$ cat config.mk
export PLATFORM = ihp-sg13g2
export DESIGN_NAME = arq_rx_buf
export DESIGN_NICKNAME = d
export VERILOG_FILES = /design/src/rtl/arq_rx_buf.sv
export SDC_FILE = /design/constraint.sdc
export NUM_CORES = 1
export LEC_CHECK = 0
export BUFFER_PORTS_ARGS = -buffer_cell sg13g2_buf_4
export CAP_MARGIN = 20
export CORE_UTILIZATION = 40
export CTS_CLUSTER_SIZE = 8
export DETAILED_ROUTE_END_ITERATION = 6
export PLACE_DENSITY = 0.62
export SYNTH_ARGS = -nofsm -noshare
export SYNTH_HDL_FRONTEND = slang
export SYNTH_SLANG_ARGS = --single-unit
$ cat constraint.sdc
create_clock -name clk -period 1.5 [get_ports clk]
set_input_delay 0.075 -clock clk [delete_from_list [all_inputs] [get_ports clk]]
set_output_delay 0.075 -clock clk [all_outputs]
set_load 0.03 [all_outputs]
$ cat src/rtl/arq_rx_buf.sv
// First-word-fall-through receive FIFO with wrap-bit pointers.
module arq_rx_buf #(
  parameter int unsigned DATA_WIDTH = 4,
  parameter int unsigned DEPTH      = 4
) (
  input  logic                  clk,
  input  logic                  rst_n,
  input  logic                  wr_en,
  input  logic [DATA_WIDTH-1:0] wr_data,
  input  logic                  rd_en,
  output logic [DATA_WIDTH-1:0] rd_data,
  output logic                  empty,
  output logic                  full
);
  localparam int unsigned AW = $clog2(DEPTH);

  logic [DATA_WIDTH-1:0] mem [DEPTH];
  logic [AW:0]           wr_ptr;
  logic [AW:0]           rd_ptr;
  logic                  do_wr;
  logic                  do_rd;

  assign empty   = (wr_ptr == rd_ptr);
  assign full    = (wr_ptr[AW] != rd_ptr[AW]) && (wr_ptr[AW-1:0] == rd_ptr[AW-1:0]);
  assign do_wr   = wr_en && !full;
  assign do_rd   = rd_en && !empty;
  assign rd_data = empty ? '0 : mem[rd_ptr[AW-1:0]];

  always_ff @(posedge clk) begin
    if (!rst_n) begin
      wr_ptr <= '0;
      rd_ptr <= '0;
    end else begin
      if (do_wr) wr_ptr <= wr_ptr + (AW+1)'(1);
      if (do_rd) rd_ptr <= rd_ptr + (AW+1)'(1);
    end
  end

  // Storage is not reset; contents are only visible while non-empty.
  always_ff @(posedge clk) begin
    if (do_wr) mem[wr_ptr[AW-1:0]] <= wr_data;
  end

endmodule

$ cat ihp-sg13g2_excerpts/config.mk
# Some lines of ihp-sg13g2/config.mk
# The design's config.mk overrides what is set with ?=.
export DONT_USE_CELLS += \
sg13g2_lgcp_1 \
sg13g2_sighold \
sg13g2_slgcp_1 \
sg13g2_dfrbp_2
export IO_PLACER_V ?= Metal2
export IO_PLACER_H ?= Metal3
export CORE_MARGIN ?= 17.5
export PLACE_DENSITY ?= 0.65
export MIN_ROUTING_LAYER    ?= Metal2
export MAX_ROUTING_LAYER    ?= Metal5
$ cat ihp-sg13g2_excerpts/tech.lef
# Some lines of ihp-sg13g2/lef/sg13g2_tech.lef
LAYER Metal1
  TYPE ROUTING ;
  DIRECTION HORIZONTAL ;
  PITCH 0.42 ;
  WIDTH 0.16 ;
END Metal1
LAYER Metal2
  TYPE ROUTING ;
  DIRECTION VERTICAL ;
  PITCH 0.48 ;
  WIDTH 0.20 ;
END Metal2
LAYER Metal3
  TYPE ROUTING ;
  DIRECTION HORIZONTAL ;
  PITCH 0.42 ;
  WIDTH 0.20 ;
END Metal3
LAYER Metal4
  TYPE ROUTING ;
  DIRECTION VERTICAL ;
  PITCH 0.48 ;
  WIDTH 0.20 ;
END Metal4
LAYER Metal5
  TYPE ROUTING ;
  DIRECTION HORIZONTAL ;
  PITCH 0.42 ;
  WIDTH 0.20 ;
END Metal5
# Some lines of ihp-sg13g2/lef/sg13g2_stdcell.lef
SITE CoreSite
  CLASS CORE ;
  SIZE 0.48 BY 3.78 ;
END CoreSite
$ cat ihp-sg13g2_excerpts/setRC.tcl
# Some lines of ihp-sg13g2/setRC.tcl
# Resistance in kohm and capacitance in pF, per um of wire. Final timing uses extracted values instead.
set_layer_rc -layer Metal2 -resistance 2.53519E-03 -capacitance 1.69121E-04
set_layer_rc -layer Metal3 -resistance 1.54329E-03 -capacitance 1.82832E-04
set_layer_rc -layer Metal4 -resistance 6.31424E-04 -capacitance 1.66454E-04
set_layer_rc -layer Metal5 -resistance 6.84051E-04 -capacitance 8.57431E-05
set_wire_rc -signal -resistance 2.07259E-03 -capacitance 1.73072E-04
set_wire_rc -clock -resistance 2.48603E-03 -capacitance 1.44812E-04
$ cat ihp-sg13g2_excerpts/cells.lib
/* Excerpt of the cell library that the flow read, with its values unchanged. It holds, for a
   selection of cell families, the type with the most total area after synthesis of run 1. It also
   covers part of the worst setup path after layout of run 1. Delay tables are given for some arcs
   of that path, cut to the rows and columns near its slews and loads. Where several tables fit an
   arc's edges, the slowest sets its delay; tables that set no delay on this path are left out.
   Everything else is left out. */
/* ihp-sg13g2/lib/sg13g2_stdcell_typ_1p20V_25C.lib */
library (sg13g2_stdcell_typ_1p20V_25C) {
  delay_model : table_lookup;
  capacitive_load_unit (1,pf);
  leakage_power_unit : "1pW";
  time_unit : "1ns";
  voltage_unit : "1V";
  nom_temperature : 25;
  nom_voltage : 1.2;
  operating_conditions (sg13g2_stdcell_typ_1p20V_25C) {
    process : 1;
    temperature : 25;
    voltage : 1.2;
  }
  lu_table_template (TIMING_DELAY_7x7ds1) {
    variable_1 : input_net_transition;
    variable_2 : total_output_net_capacitance;
  }
  cell (sg13g2_a21oi_1) {
    area : 9.072;
    cell_leakage_power : 114.477;
    pin (Y) {
      direction : "output";
      function : "!((A1*A2)+B1)";
      max_capacitance : 0.3;
    }
    pin (A1) {
      direction : "input";
      capacitance : 0.00301392;
      rise_capacitance : 0.00298592;
      fall_capacitance : 0.00304192;
    }
    pin (A2) {
      direction : "input";
      capacitance : 0.00304949;
      rise_capacitance : 0.00309582;
      fall_capacitance : 0.00300316;
    }
    pin (B1) {
      direction : "input";
      capacitance : 0.00287829;
      rise_capacitance : 0.0029488;
      fall_capacitance : 0.00280779;
    }
  }
  cell (sg13g2_and2_1) {
    area : 9.072;
    cell_leakage_power : 137.61;
    pin (X) {
      direction : "output";
      function : "(A*B)";
      max_capacitance : 0.3;
    }
    pin (A) {
      direction : "input";
      capacitance : 0.00254256;
      rise_capacitance : 0.00254437;
      fall_capacitance : 0.00254074;
    }
    pin (B) {
      direction : "input";
      capacitance : 0.00253612;
      rise_capacitance : 0.0025895;
      fall_capacitance : 0.00248274;
    }
  }
  cell (sg13g2_and3_1) {
    area : 12.7008;
    pin (X) {
      direction : "output";
      function : "(A*B*C)";
      max_capacitance : 0.3;
      timing () {
        related_pin : "B";
        timing_sense : positive_unate;
        timing_type : combinational;
        cell_rise (TIMING_DELAY_7x7ds1) {
          index_1 ("0.0966, 0.174");
          index_2 ("0.0234, 0.039, 0.0648");
          values ( \
            "0.205969, 0.250111, 0.321909", \
            "0.230409, 0.27465, 0.346648" \
          );
        }
      }
    }
    pin (A) {
      direction : "input";
      capacitance : 0.00253572;
      rise_capacitance : 0.0025286;
      fall_capacitance : 0.00254283;
    }
    pin (B) {
      direction : "input";
      capacitance : 0.00251441;
      rise_capacitance : 0.00255653;
      fall_capacitance : 0.00247229;
    }
    pin (C) {
      direction : "input";
      capacitance : 0.00252248;
      rise_capacitance : 0.00257661;
      fall_capacitance : 0.00246835;
    }
  }
  cell (sg13g2_dfrbpq_1) {
    area : 48.9888;
    cell_leakage_power : 510.516;
    pin (Q) {
      direction : "output";
      function : "IQ";
      max_capacitance : 0.3;
    }
    pin (CLK) {
      direction : "input";
      capacitance : 0.00276968;
      rise_capacitance : 0.00296935;
      fall_capacitance : 0.00253673;
    }
    pin (D) {
      direction : "input";
      capacitance : 0.00141962;
      rise_capacitance : 0.00140953;
      fall_capacitance : 0.00142972;
    }
    pin (RESET_B) {
      direction : "input";
      capacitance : 0.00508666;
      rise_capacitance : 0.00509659;
      fall_capacitance : 0.00507838;
    }
    ff (IQ,IQN) {
      clear : "RESET_B'";
      clocked_on : "CLK";
      next_state : "D";
    }
  }
  cell (sg13g2_mux2_1) {
    area : 18.144;
    cell_leakage_power : 246.339;
    pin (X) {
      direction : "output";
      function : "(!S*A0)+(S*A1)";
      max_capacitance : 0.3;
      timing () {
        related_pin : "S";
        timing_sense : negative_unate;
        timing_type : combinational;
        when : "(A0 * !A1)";
        cell_fall (TIMING_DELAY_7x7ds1) {
          index_1 ("0.0966, 0.174");
          index_2 ("0.001, 0.0234");
          values ( \
            "0.171992, 0.237997", \
            "0.193266, 0.259153" \
          );
        }
      }
    }
    pin (A0) {
      direction : "input";
      capacitance : 0.00278055;
      rise_capacitance : 0.00282301;
      fall_capacitance : 0.00273808;
    }
    pin (A1) {
      direction : "input";
      capacitance : 0.00288461;
      rise_capacitance : 0.0029269;
      fall_capacitance : 0.00284232;
    }
    pin (S) {
      direction : "input";
      capacitance : 0.00505031;
      rise_capacitance : 0.00509659;
      fall_capacitance : 0.00500403;
    }
  }
  cell (sg13g2_or3_1) {
    area : 12.7008;
    pin (X) {
      direction : "output";
      function : "(A+B+C)";
      max_capacitance : 0.3;
      timing () {
        related_pin : "B";
        timing_sense : positive_unate;
        timing_type : combinational;
        cell_rise (TIMING_DELAY_7x7ds1) {
          index_1 ("0.0966, 0.174");
          index_2 ("0.039, 0.0648");
          values ( \
            "0.211721, 0.283231", \
            "0.23864, 0.310164" \
          );
        }
      }
    }
    pin (A) {
      direction : "input";
      capacitance : 0.00259423;
      rise_capacitance : 0.00260481;
      fall_capacitance : 0.00258366;
    }
    pin (B) {
      direction : "input";
      capacitance : 0.00252763;
      rise_capacitance : 0.00256438;
      fall_capacitance : 0.00249088;
    }
    pin (C) {
      direction : "input";
      capacitance : 0.00240308;
      rise_capacitance : 0.00249939;
      fall_capacitance : 0.00230678;
    }
  }
  cell (sg13g2_xnor2_1) {
    area : 14.5152;
    pin (Y) {
      direction : "output";
      function : "!(A^B)";
      max_capacitance : 0.3;
      timing () {
        related_pin : "B";
        timing_sense : positive_unate;
        timing_type : combinational;
        when : "A";
        cell_rise (TIMING_DELAY_7x7ds1) {
          index_1 ("0.0966, 0.174, 0.3294");
          index_2 ("0.001, 0.0234");
          values ( \
            "0.100331, 0.168662", \
            "0.121679, 0.190904", \
            "0.151833, 0.223555" \
          );
        }
      }
    }
    pin (A) {
      direction : "input";
      capacitance : 0.00562179;
      rise_capacitance : 0.00565498;
      fall_capacitance : 0.0055886;
    }
    pin (B) {
      direction : "input";
      capacitance : 0.00508831;
      rise_capacitance : 0.00510961;
      fall_capacitance : 0.00506701;
    }
  }
}
# Use of the excerpt's cells after synthesis of run 1
[synth_cells_by_type] cell="dfrbpq_1" n=24 total_area_um2=1175.7
[synth_cells_by_type] cell="mux2_1" n=18 total_area_um2=326.6
[synth_cells_by_type] cell="and2_1" n=6 total_area_um2=54.4
[synth_cells_by_type] cell="a21oi_1" n=5 total_area_um2=45.4
[synth_cells_by_type] cell="xnor2_1" n=3 total_area_um2=43.5
[synth_cells_by_type] cell="or3_1" n=2 total_area_um2=25.4
[synth_cells_by_type] cell="and3_1" n=1 total_area_um2=12.7
[synth_cells_by_type] cell="types not in the excerpt (17)" n=30 total_area_um2=428.2
[synth_cells_by_type] cell="total" n=89 total_area_um2=2112.0

# Cell delays on the worst setup path of the routed design of run 1
# Loads are pin plus wire capacitance. Wire resistance can move a delay away from a plain table lookup.
[layout_path_start] kind="flip-flop to flip-flop" launch_clock_arrival_ns=0.1886
[layout_arcs] cell="dfrbpq_1" pins="CLK to Q" edge_in_out="rise to rise" wire_delay_in_ns=0.0000 input_slew_ns=0.0434 fanout=6 load_cap_pF=0.0293 arc_delay_ns=0.2499
[layout_arcs] cell="xnor2_1" pins="B to Y" edge_in_out="rise to rise" wire_delay_in_ns=0.0003 input_slew_ns=0.1245 fanout=2 load_cap_pF=0.0080 arc_delay_ns=0.1293
[layout_arcs] cell="and3_1" pins="B to X" edge_in_out="rise to rise" wire_delay_in_ns=0.0000 input_slew_ns=0.1058 fanout=8 load_cap_pF=0.0373 arc_delay_ns=0.2479
[layout_arcs] cell="or3_1" pins="B to X" edge_in_out="rise to rise" wire_delay_in_ns=0.0003 input_slew_ns=0.1610 fanout=5 load_cap_pF=0.0410 arc_delay_ns=0.2394
[layout_arcs] cell="mux2_1" pins="S to X" edge_in_out="rise to fall" wire_delay_in_ns=0.0004 input_slew_ns=0.1718 fanout=1 load_cap_pF=0.0037 arc_delay_ns=0.2005
[layout_path_end] arrival_time_ns=1.2567 required_ns=1.5746 path_slack_ns=0.3178

==> impl_results.md, run 1 <==
- Status: finished, final reports clean
- Synth Warn #: 1
- Wl on Metal2: roughly 1.6 mm
- Crit Reg-Reg Startpoint: wr_ptr[0]$_SDFFE_PN0P_
- Hold depth: 2
- First-pass GRT wire length: 4.780 mm
- Drt initial violations: 43
- Worst path bufs/invs: 0
- Die area: 0.01159 sq mm
- Number of I/O port buffers: 13
- Hpwl dp: 2.248 mm
- Worst hold margin: between 0.08 and 0.09 ns
- Layout cell share with drive strength beyond 1: 17.32%
- Initial core utilization: 43.11%
- CTS Buf Count: 5
- Worst Reg-to-Reg Cells: 4
- Max-fanout violation count: 0
- Final Core Density: 50.78%
- Post-Layout Cell Count: 127
- Area fraction of the dominant cell type after synthesis: 55.67%
- Metal2 GRT Util: 9.657%
- Largest net degree at the start of global routing: 9
- Global Route Metal4 Usage: 0%
- Setup tns final: 0 ns
- Yosys reg bits: 24
- Drt drc: 0
- 1st-pass router iterations: 4
- Busiest grt layer: Metal2
- Hold Buf Count CTS: 0
- Vias in the first global route: just under 800
- Critical path launch point type: flop
- Pleak: about 0.16 uW
- Hold/Removal Path Class: input port to flop
- Layout area overhead: 17.78%
- Mapped Cells: 89
- Vias per cell: 5.472
- CP max stage cell: dfrbpq_1
- Metal3 GRT Util: 6.591%
- Max Cap Viol: 0
- Crit path required time: 1.57 ns
- Max Slew Vio Count: 0
- Reg-to-reg endpoint: mem[1][0]$_DFFE_PP_
- Setup CP Type: flop to flop
- Reg clk slew, reported paths: 0.04 ns
- Worst skew pair latency: 0.19 ns
- CORE AREA: just under 0.005 sq mm
- Final WS setup: approximately 0.32 ns
- Fin. Hold Viols: 0
- RSZ-0062 raised after global routing: false
- Post-route ant nets: 0
- Clk buf depth: 2
- Hold EP: mem[2][2]$_DFFE_PP_
- Chip width: around 110 microns
- CTS tree: built
- CTS sink cnt: 24
- Fill cells: 280
- Reg2Reg Setup Slack: 0.32 ns
- CP Cell Sequence: xnor2_1 > and3_1 > or3_1 > mux2_1
- Nature of the critical path endpoint: flop
- Die Height: 107.7 microns
- Main synth FF type: dfrbpq_1
- Period Utilization, post-route: 78.81%
- Routed len/inst: 22.91 microns
- Tap Count: 0
- Gpl congestion: 0.4532
- H-Tree Depth: 2
- Vias: ~700
- PD cells: 629.1 mW/mm^2
- Worst-case clock skew: 0.001970 ns
- Metal3 wire len: 1.303 mm
- Synth Area per Inst: 23.73 sq um
- Nets: around 140
- Tightest Pin Transition: 0.3001 ns
- Final wirelength: between 2 and 3 mm
- Gr ovfl total: 0
- Dominant cells by area after synthesis: dfrbpq_1, mux2_1, mux4_1
- Placement Rows: 18
- Final setup viols: 0
- Peak supply drop: ~2.5 mV
- Rel. slew slack: 88.03%
- WP data arrival: 1.26 ns
- Max incr delay on CP: 0.25 ns
- Post CTS Setup Buffer Count: 0
- Synthesized cell area: 0.002112 sq mm
- Fmax achieved: ~850 MHz
- Top delay family on crit path: simple AND/OR/NAND/NOR gates
- Worst Path Max Fanout: 8
- Ant diodes: 0
- Placed cell count: 122
- Initial antenna violation count: 0
- Post-CTS resize count: 0
- Cell variety after synth: 24
- Sequential area share after synthesis: 55.67%
- Min-delay src: wr_data[2]
- Root buffer cell: buf_4
- Yosys top cell by area: dfrbpq_1
- Worst slack, placed: 0.3502 ns
- Top cells by instance count after synthesis: dfrbpq_1, mux2_1, and2_1
- GRT Overall Usage: ~4.0%
- Min Tclk post-route: 1.182 ns
- Count leader, synth: dfrbpq_1
- # IOs: 14
- Metal4 wire length: 6 microns
==> report_power, final <==
group	internal (uW)	total (uW)	switching [uW]
Clock	123	250	127
Sequential	1020	1070	50.0
Combinational	147	245	97.9
Total	1290	1560	275
==> state kept, by name (all words and copies together), names as in the netlist, named ones only <==
register  flops
wr_ptr        3
mem          16
rd_ptr        3
==> worst max-delay path by stage <==
stage                           to  slack (ns)  cells after the start              startpoint
6_report       mem[1][0]$_DFFE_PP_        0.32                      4  wr_ptr[0]$_SDFFE_PN0P_
5_1_grt                 rd_data[0]        0.22                      5  wr_ptr[0]$_SDFFE_PN0P_
4_1_cts                 rd_data[2]        0.31                      5  wr_ptr[0]$_SDFFE_PN0P_
3_5_place_dp   mem[1][0]$_DFFE_PP_        0.35                      4  wr_ptr[0]$_SDFFE_PN0P_
3_3_place_gp   mem[3][2]$_DFFE_PP_        0.34                      4  wr_ptr[0]$_SDFFE_PN0P_
2_1_floorplan  mem[1][0]$_DFFE_PP_        0.48                      6  wr_ptr[0]$_SDFFE_PN0P_
==> layer usage <==
metal,share of wire (%),up-vias
Metal2,55,301
Metal5,0,-
Metal1,-,392
Metal4,0.21,0
Metal3,45,2
==> worst register-to-register path, stage delays in order (launching register included) <==
cell,delay (ns)
dfrbpq_1,0.25
xnor2_1,0.13
and3_1,0.25
or3_1,0.24
mux2_1,0.20
==> per-stage QoR <==
stage / power [uW] / cell area, sq um
after floorplan: 1246 / 2279
after global placement: 1325 / 2415
after detailed placement: 1330 / 2415
after CTS: 1579 / 2488
after global routing: 1633 / 2488
final: 1565 / 2488
==> area by class of cell <==
cell class	count	area [sq um]	area share (%)
multi-input cells	55	840.1	33.77
flip-flops and latches	24	1176	47.26
clock buffers	5	72.58	2.918
tie cells	24	174.2	7.002
repair buffers	14	196.0	7.877
inverters	5	29.03	1.167
==> cells in the final DEF, fill, tap and decap left out <==
cell type and instances:
dfrbpq_1 24, tiehi 24, mux2_1 18, buf_4 18
and2_1 6, a21oi_1 5, mux4_1 4, inv_1 4
o21ai_1 4, nand3_1 3, xnor2_1 3, or3_1 2
nor2_1 2, nand2_1 1, nor3_2 1, nor4_2 1
or4_1 1, or3_2 1, nand3b_1 1, inv_2 1
xor2_1 1, and3_1 1, buf_1 1
==> kinds of logic after synthesis <==
kind of cell	count (synthesis)	share of synthesized area [%]
AO/OA/AOI/OAI	9	3.866
XOR/XNOR	4	2.749
buffers and inverters	9	4.210
flip-flops	24	55.67
multiplexers	22	22.68
other	1	0.3436
AND/OR/NAND/NOR	20	10.48
No activity file was read; power rests on OpenSTA's default activity.
==> run 2: changes to the inputs <==
- ABC_AREA: default -> 1
- clock period: 1.5 -> 1.2 ns (I/O delays scaled with it)
==> impl_results.md, run 2 <==
- Max-fanout violation count: 0 (unchanged)
- Worst Path Max Fanout: 6 (was 8)
- Worst Reg-to-Reg Cells: 6 (was 4)
- H-Tree Depth: 2 (unchanged)
- Synth Warn #: 1 (unchanged)
- Drt drc: 0 (unchanged)
- Total Power: 2060 uW (was 1565 uW)
- Chip width: 110.2 microns (was 107.7 microns)
- Tightest Pin Transition: 0.2013 ns (was 0.3001 ns)
- Nature of the critical path endpoint: output pin (was flop)
- Vias: 1023 (was 695)
- Root buffer cell: buf_4 (unchanged)
- Fin. Hold Viols: 0 (unchanged)
- Hold Buf Count CTS: 0 (unchanged)
- Peak supply drop: 5.602 mV (was 2.545 mV)
- Hold depth: 3 (was 2)
- Initial core utilization: 42.04% (was 43.11%)
- Nets: 212 (was 137)
- Post-route ant nets: 0 (unchanged)
- Die area: 0.01214 sq mm (was 0.01159 sq mm)
- Crit path required time: 1.14 ns (was 1.57 ns)
- Rel. slew slack: 91.97% (was 88.03%)
- First-pass GRT wire length: 5.997 mm (was 4.780 mm)
- Layout area overhead: 21.27% (was 17.78%)
- Post-Layout Cell Count: 202 (was 127)
- Final setup viols: 0 (unchanged)
- CORE AREA: 0.005378 sq mm (was 0.004899 sq mm)
- Vias in the first global route: 1076 (was 787)
- Period Utilization, post-route: 88.35%
- Ant diodes: 0 (unchanged)
- Critical path launch point type: flop (unchanged)
- Synthesized cell area: 0.002261 sq mm (was 0.002112 sq mm)
- Mux cell area share after synthesis: 0% (was 22.68%)
- PD cells: 751.2 mW/mm^2 (was 629.1 mW/mm^2)
- CTS tree: built (unchanged)
- Sequential area share after synthesis: 52.01% (was 55.67%)
- Gpl congestion: 0.4481 (was 0.4532)
- Hold/Removal Path Class: input port to flop (unchanged)
- Largest family of logic cells by synthesized area: simple AND/OR/NAND/NOR gates (was multiplexers)
- Placement Rows: 19 (was 18)
- Routed len/inst: 17.92 microns (was 22.91 microns)
- 1st-pass router iterations: 4 (unchanged)
- Drt initial violations: 98 (was 43)
- Simple-gate share of the synthesized area: 32.19% (was 10.48%)
- Worst slack, placed: 0.1722 ns (was 0.3502 ns)
- Reg clk slew, reported paths: 0.04 ns (about the same)
- Largest net degree at the start of global routing: 9 (unchanged)
- Min Tclk post-route: 1.060 ns
- Synth Area per Inst: 14.68 sq um (was 23.73 sq um)
- Number of I/O port buffers: 13 (unchanged)
- Clk buf depth: 2 (unchanged)
- Fin area: 0.002742 sq mm (was 0.002488 sq mm)
- Pleak: 0.1730 uW (was 0.1639 uW)
- Area fraction of the dominant cell type after synthesis: 52.01% (was 55.67%)
- Status: finished, final reports clean (unchanged)
- Gr ovfl total: 0 (unchanged)
- Max Slew Vio Count: 0 (unchanged)
- Fill cells: 333 (was 280)
- Max Cap Viol: 0 (unchanged)
- # IOs: 14 (unchanged)
- Count leader, synth: nand2_1 (was dfrbpq_1)
- Worst-case clock skew: 0.001942 ns (was 0.001970 ns)
- Commonest non-fill, non-tap cells in the layout: nand2_1, tiehi, dfrbpq_1, buf_4, nor2_1 (was dfrbpq_1, tiehi, mux2_1, buf_4, and2_1)
- Layout cell share with drive strength beyond 1: 10.89% (was 17.32%)
- Final wirelength: 3.620 mm (was 2.910 mm)
- Top cells by instance count after synthesis: nand2_1, dfrbpq_1, nor2_1 (was dfrbpq_1, mux2_1, and2_1)
- Initial antenna violation count: 0 (unchanged)
- Placed cell count: 196 (was 122)
- Fmax achieved: 943.2 MHz
- CTS sink cnt: 24 (unchanged)
- Dominant cells by area after synthesis: dfrbpq_1, nand2_1, nand4_1 (was dfrbpq_1, mux2_1, mux4_1)
- Max FFs per register: 16 (unchanged)
- Worst skew pair latency: 0.19 ns (about the same)
- Mapped Cells: 154 (was 89)
- RSZ-0062 raised after global routing: false (unchanged)
- Setup tns final: 0 ns (unchanged)
- Tap Count: 0 (unchanged)
- Yosys reg bits: 24 (unchanged)
- Final WS setup: 0.1398 ns (was 0.3178 ns)
- CTS Buf Count: 5 (unchanged)
- Commonest non-fill, non-tap cell in the layout: nand2_1
- Yosys top cell by area: dfrbpq_1 (unchanged)
- WP data arrival: 1.00 ns (was 1.26 ns)
- Xor-xnor portion of the synthesized cell area: 2.568% (was 2.749%)
- Cell variety after synth: 19 (was 24)
- Hpwl dp: 2.908 mm (was 2.248 mm)
- Setup CP Type: flop to output pin (was flop to flop)
- Main synth FF type: dfrbpq_1 (unchanged)
- Dpl cell area: 0.002653 sq mm (was 0.002415 sq mm)
- GRT Overall Usage: 4.505% (was 3.974%)
- Compound-Gate Fraction of Synth Area: 7.538% (was 3.866%)
- Vias per cell: 5.064 (was 5.472)
- Die Height: 110.2 microns (was 107.7 microns)
run 2: cell count changes after synthesis, moves of 2 or more:
cell	previous run	this run
a21oi_1	5	10
inv_1	4	14
mux4_1	4	0
nand2b_1	0	7
nand2_1	1	39
nor2b_1	0	4
nand4_1	0	12
or3_1	2	0
mux2_1	18	0
nand3_1	3	9
buf_1	1	3
nor2_1	2	15
and2_1	6	0
a22oi_1	0	4
run 2: critical path: stages (launching register included):
cell and delay, ns:
dfrbpq_1 0.24, xnor2_1 0.13, nand3_1 0.15, buf_1 0.14, inv_1 0.05, buf_4 0.11
run 2: power by group:
group | internal, uW | switching, uW
Combinational | 173 | 228
Sequential | 1290 | 52.4
Clock | 154 | 166
run 2: area by class of cell:
class,instances,area (sq um),area share (%)
multi-input combinational,110,956.2,34.88
inverter,14,78.02,2.846
tie,24,174.2,6.353
clock buffer,5,72.58,2.647
sequential,24,1178,42.95
timing repair buffer,25,283.0,10.32
run 2: cell families (layout without fill, tap and decap cells):
family          after synthesis  after routing
simple gates                 88             88
other cells                   1             24
buf+inv                      19             44
flops                        24             24
compound gates               18             18
xor+xnor                      4              4
run 2: path summary, 6_finish.rpt:
| check | start | endpoint | slack, ns |
|---|---|---|---|
| max | wr_ptr[0]$_SDFFE_PN0P_ | full | 0.14 |
| min | rst_n | rd_ptr[2]$_SDFFE_PN0P_ | 0.04 |
| max reg2reg | wr_ptr[0]$_SDFFE_PN0P_ | mem[0][2]$_DFFE_PP_ | 0.16 |
| min reg2reg | mem[1][3]$_DFFE_PP_ | mem[1][3]$_DFFE_PP_ | 0.29 |
run 2: repair_timing:
item | in CTS | in global routing
pin swaps | 0 | 1
gates resized for setup | 1 | 2
setup buffers | 0 | 1
setup endpoints to repair | 1 | 5
run 2: routing by layer:
metal   global-route usage [%]  wire [microns]  vias up  part of all wire (%)
Metal1                       -               -      596                     -
Metal2                   11.92            2090      417                    58
Metal3                   6.777            1468       10                    41
Metal4                       0              62        0                   1.7
Metal5                       0               0        -                     0
run 2: per-stage QoR:
stage | utilization [%] | hold slack, ns
5_1_grt | 50.98 | 0.02973
3_3_place_gp | 49.33 | 0.2345
2_1_floorplan | - | 0.1458
6_report | 50.98 | 0.03900
4_1_cts | 50.71 | 0.03478
3_5_place_dp | 49.33 | 0.2388
==> run 3: changes to the inputs <==
==> constraint.sdc (replaced) <==
create_clock -name clk -period 1.2 [get_ports clk]
set_input_delay 0.12 -clock clk [delete_from_list [all_inputs] [get_ports clk]]
set_output_delay 0.12 -clock clk [all_outputs]
set_load 0.03 [all_outputs]
==> impl_results.md, run 3 (synthesized netlist as in run 2, its figures left out) <==
- Hold depth: 3 (unchanged)
- Worst Path Max Fanout: 7 (was 6)
- # IOs: 14 (unchanged)
- Pleak: 0.1700 uW (was 0.1730 uW)
- Drt initial violations: 65 (was 98)
- Reg clk slew, reported paths: 0.05 ns (was 0.04 ns)
- Tap Count: 0 (unchanged)
- Critical path launch point type: flop (unchanged)
- Initial core utilization: 42.04% (unchanged)
- Final setup viols: 0 (unchanged)
- Peak supply drop: 3.558 mV (was 5.602 mV)
- Rel. slew slack: 90.98% (was 91.97%)
- Period Utilization, post-route: 93.04% (was 88.35%)
- Post-route ant nets: 0 (unchanged)
- Tightest Pin Transition: 0.2262 ns (was 0.2013 ns)
- Worst slack, placed: 0.1425 ns (was 0.1722 ns)
- Vias in the first global route: 1057 (was 1076)
- Max Slew Vio Count: 0 (unchanged)
- Worst-case clock skew: 0.004911 ns (was 0.001942 ns)
- Placement Rows: 19 (unchanged)
- CTS tree: built (unchanged)
- Nets: 210 (was 212)
- FF/Latch Area: 0.001178 sq mm (unchanged)
- Root buffer cell: buf_4 (unchanged)
- GRT Overall Usage: 4.870% (was 4.505%)
- Final Core Density: 50.91% (was 50.98%)
- Crit path required time: 1.08 ns (was 1.14 ns)
- Routed len/inst: 19.42 microns (was 17.92 microns)
- Hpwl dp: 3.159 mm (was 2.908 mm)
- Min Tclk post-route: 1.116 ns (was 1.060 ns)
- Fill cells: 348 (was 333)
- First-pass GRT wire length: 6.436 mm (was 5.997 mm)
- Number of I/O port buffers: 13 (unchanged)
- Die Height: 110.2 microns (unchanged)
- Total Power: 2079 uW (was 2060 uW)
- Largest net degree at the start of global routing: 9 (unchanged)
- Hold/Removal Path Class: input port to flop (unchanged)
- Worst hold margin: 0.1036 ns (was 0.03900 ns)
- Die area: 0.01214 sq mm (unchanged)
- Chip width: 110.2 microns (unchanged)
- Status: finished, final reports clean (unchanged)
- Setup CP Type: flop to output pin (unchanged)
- Max Cap Viol: 0 (unchanged)
- Final WS setup: 0.08353 ns (was 0.1398 ns)
- Clk buf depth: 2 (unchanged)
- Placed cell count: 194 (was 196)
- Final wirelength: 3.883 mm (was 3.620 mm)
- Multi-input gate area: 956.2 sq um (unchanged)
- Initial antenna violation count: 0 (unchanged)
- Worst Reg-to-Reg Cells: 6 (unchanged)
- Ant diodes: 0 (unchanged)
- WP data arrival: 1.00 ns (about the same)
- Nature of the critical path endpoint: output pin (unchanged)
- Fmax achieved: 895.7 MHz (was 943.2 MHz)
- PD cells: 759.4 mW/mm^2 (was 751.2 mW/mm^2)
- Max FFs per register: 16 (unchanged)
- Worst skew pair latency: 0.19 ns (about the same)
- Commonest non-fill, non-tap cell in the layout: nand2_1 (unchanged)
- Layout cell share with drive strength beyond 1: 11.50% (was 10.89%)
- 1st-pass router iterations: 4 (unchanged)
- CTS sink cnt: 24 (unchanged)
- Post-Layout Cell Count: 200 (was 202)
- Max-fanout violation count: 0 (unchanged)
- Gpl congestion: 0.4489 (was 0.4481)
- RSZ-0062 raised after global routing: true (was false)
- Gr ovfl total: 0 (unchanged)
- Layout area overhead: 21.11% (was 21.27%)
- H-Tree Depth: 2 (unchanged)
- Fin. Hold Viols: 0 (unchanged)
- CTS Buf Count: 5 (unchanged)
- Commonest non-fill, non-tap cells in the layout: nand2_1, tiehi, dfrbpq_1, buf_4, nor2_1 (unchanged)
- Vias: 1059 (was 1023)
- Drt drc: 0 (unchanged)
- Vias per cell: 5.295 (was 5.064)
- CORE AREA: 0.005378 sq mm (unchanged)
==> run 3: critical path, cell delays in order, from the launching register on <==
cell and delay, ns:
dfrbpq_2 0.22, inv_2 0.08, buf_8 0.10, o21ai_1 0.13, a22oi_1 0.08, nor2_1 0.07
buf_4 0.12
==> run 3: final timing paths <==
| kind | start | end | slack (ns) |
|---|---|---|---|
| max | flop | rd_data[2] | 0.08 |
| min | rst_n | wr_ptr[2]$_SDFFE_PN0P_ | 0.10 |
| max reg2reg | wr_ptr[0]$_SDFFE_PN0P_ | mem[2][0]$_DFFE_PP_ | 0.14 |
| min reg2reg | mem[0][2]$_DFFE_PP_ | mem[0][2]$_DFFE_PP_ | 0.29 |
==> run 3: metrics by stage <==
stage,area [sq um],setup TNS [ns]
after floorplan,2428,0
after global placement,2636,0
after CTS,2720,0
final,2738,0
after detailed placement,2636,0
after global routing,2738,-0.02847
==> run 3: where the power goes <==
| part | total, uW | internal [uW] | switching (uW) |
|---|---|---|---|
| combinational | 415 | 176 | 239 |
| clock | 322 | 154 | 168 |
| sequential | 1340 | 1290 | 54.7 |
==> run 3: per-layer routing <==
metal	track usage, %	up-vias	routed length (microns)
Metal1	-	593	-
Metal4	0	0	114
Metal2	13.62	447	2267
Metal3	6.777	19	1501
Metal5	0	-	0
==> run 3: what timing repair did <==
item | in CTS | in global routing
hold buffers | 0 | 0
endpoints found under the hold margin | 0 | 0
resized for setup | 2 | 4
setup buffers | 1 | 0
endpoints found under the setup margin | 5 | 5
pin swaps | 1 | 0
==> run 3: layout make-up <==
| cell class | instances | share of cell area [%] |
|---|---|---|
| Clock buffer | 5 | 2.651 |
| Inverter | 14 | 2.916 |
| Multi-Input combinational cell | 110 | 34.92 |
| Sequential cell | 24 | 43.01 |
| Tie cell | 24 | 6.362 |
| Timing Repair Buffer | 23 | 10.14 |
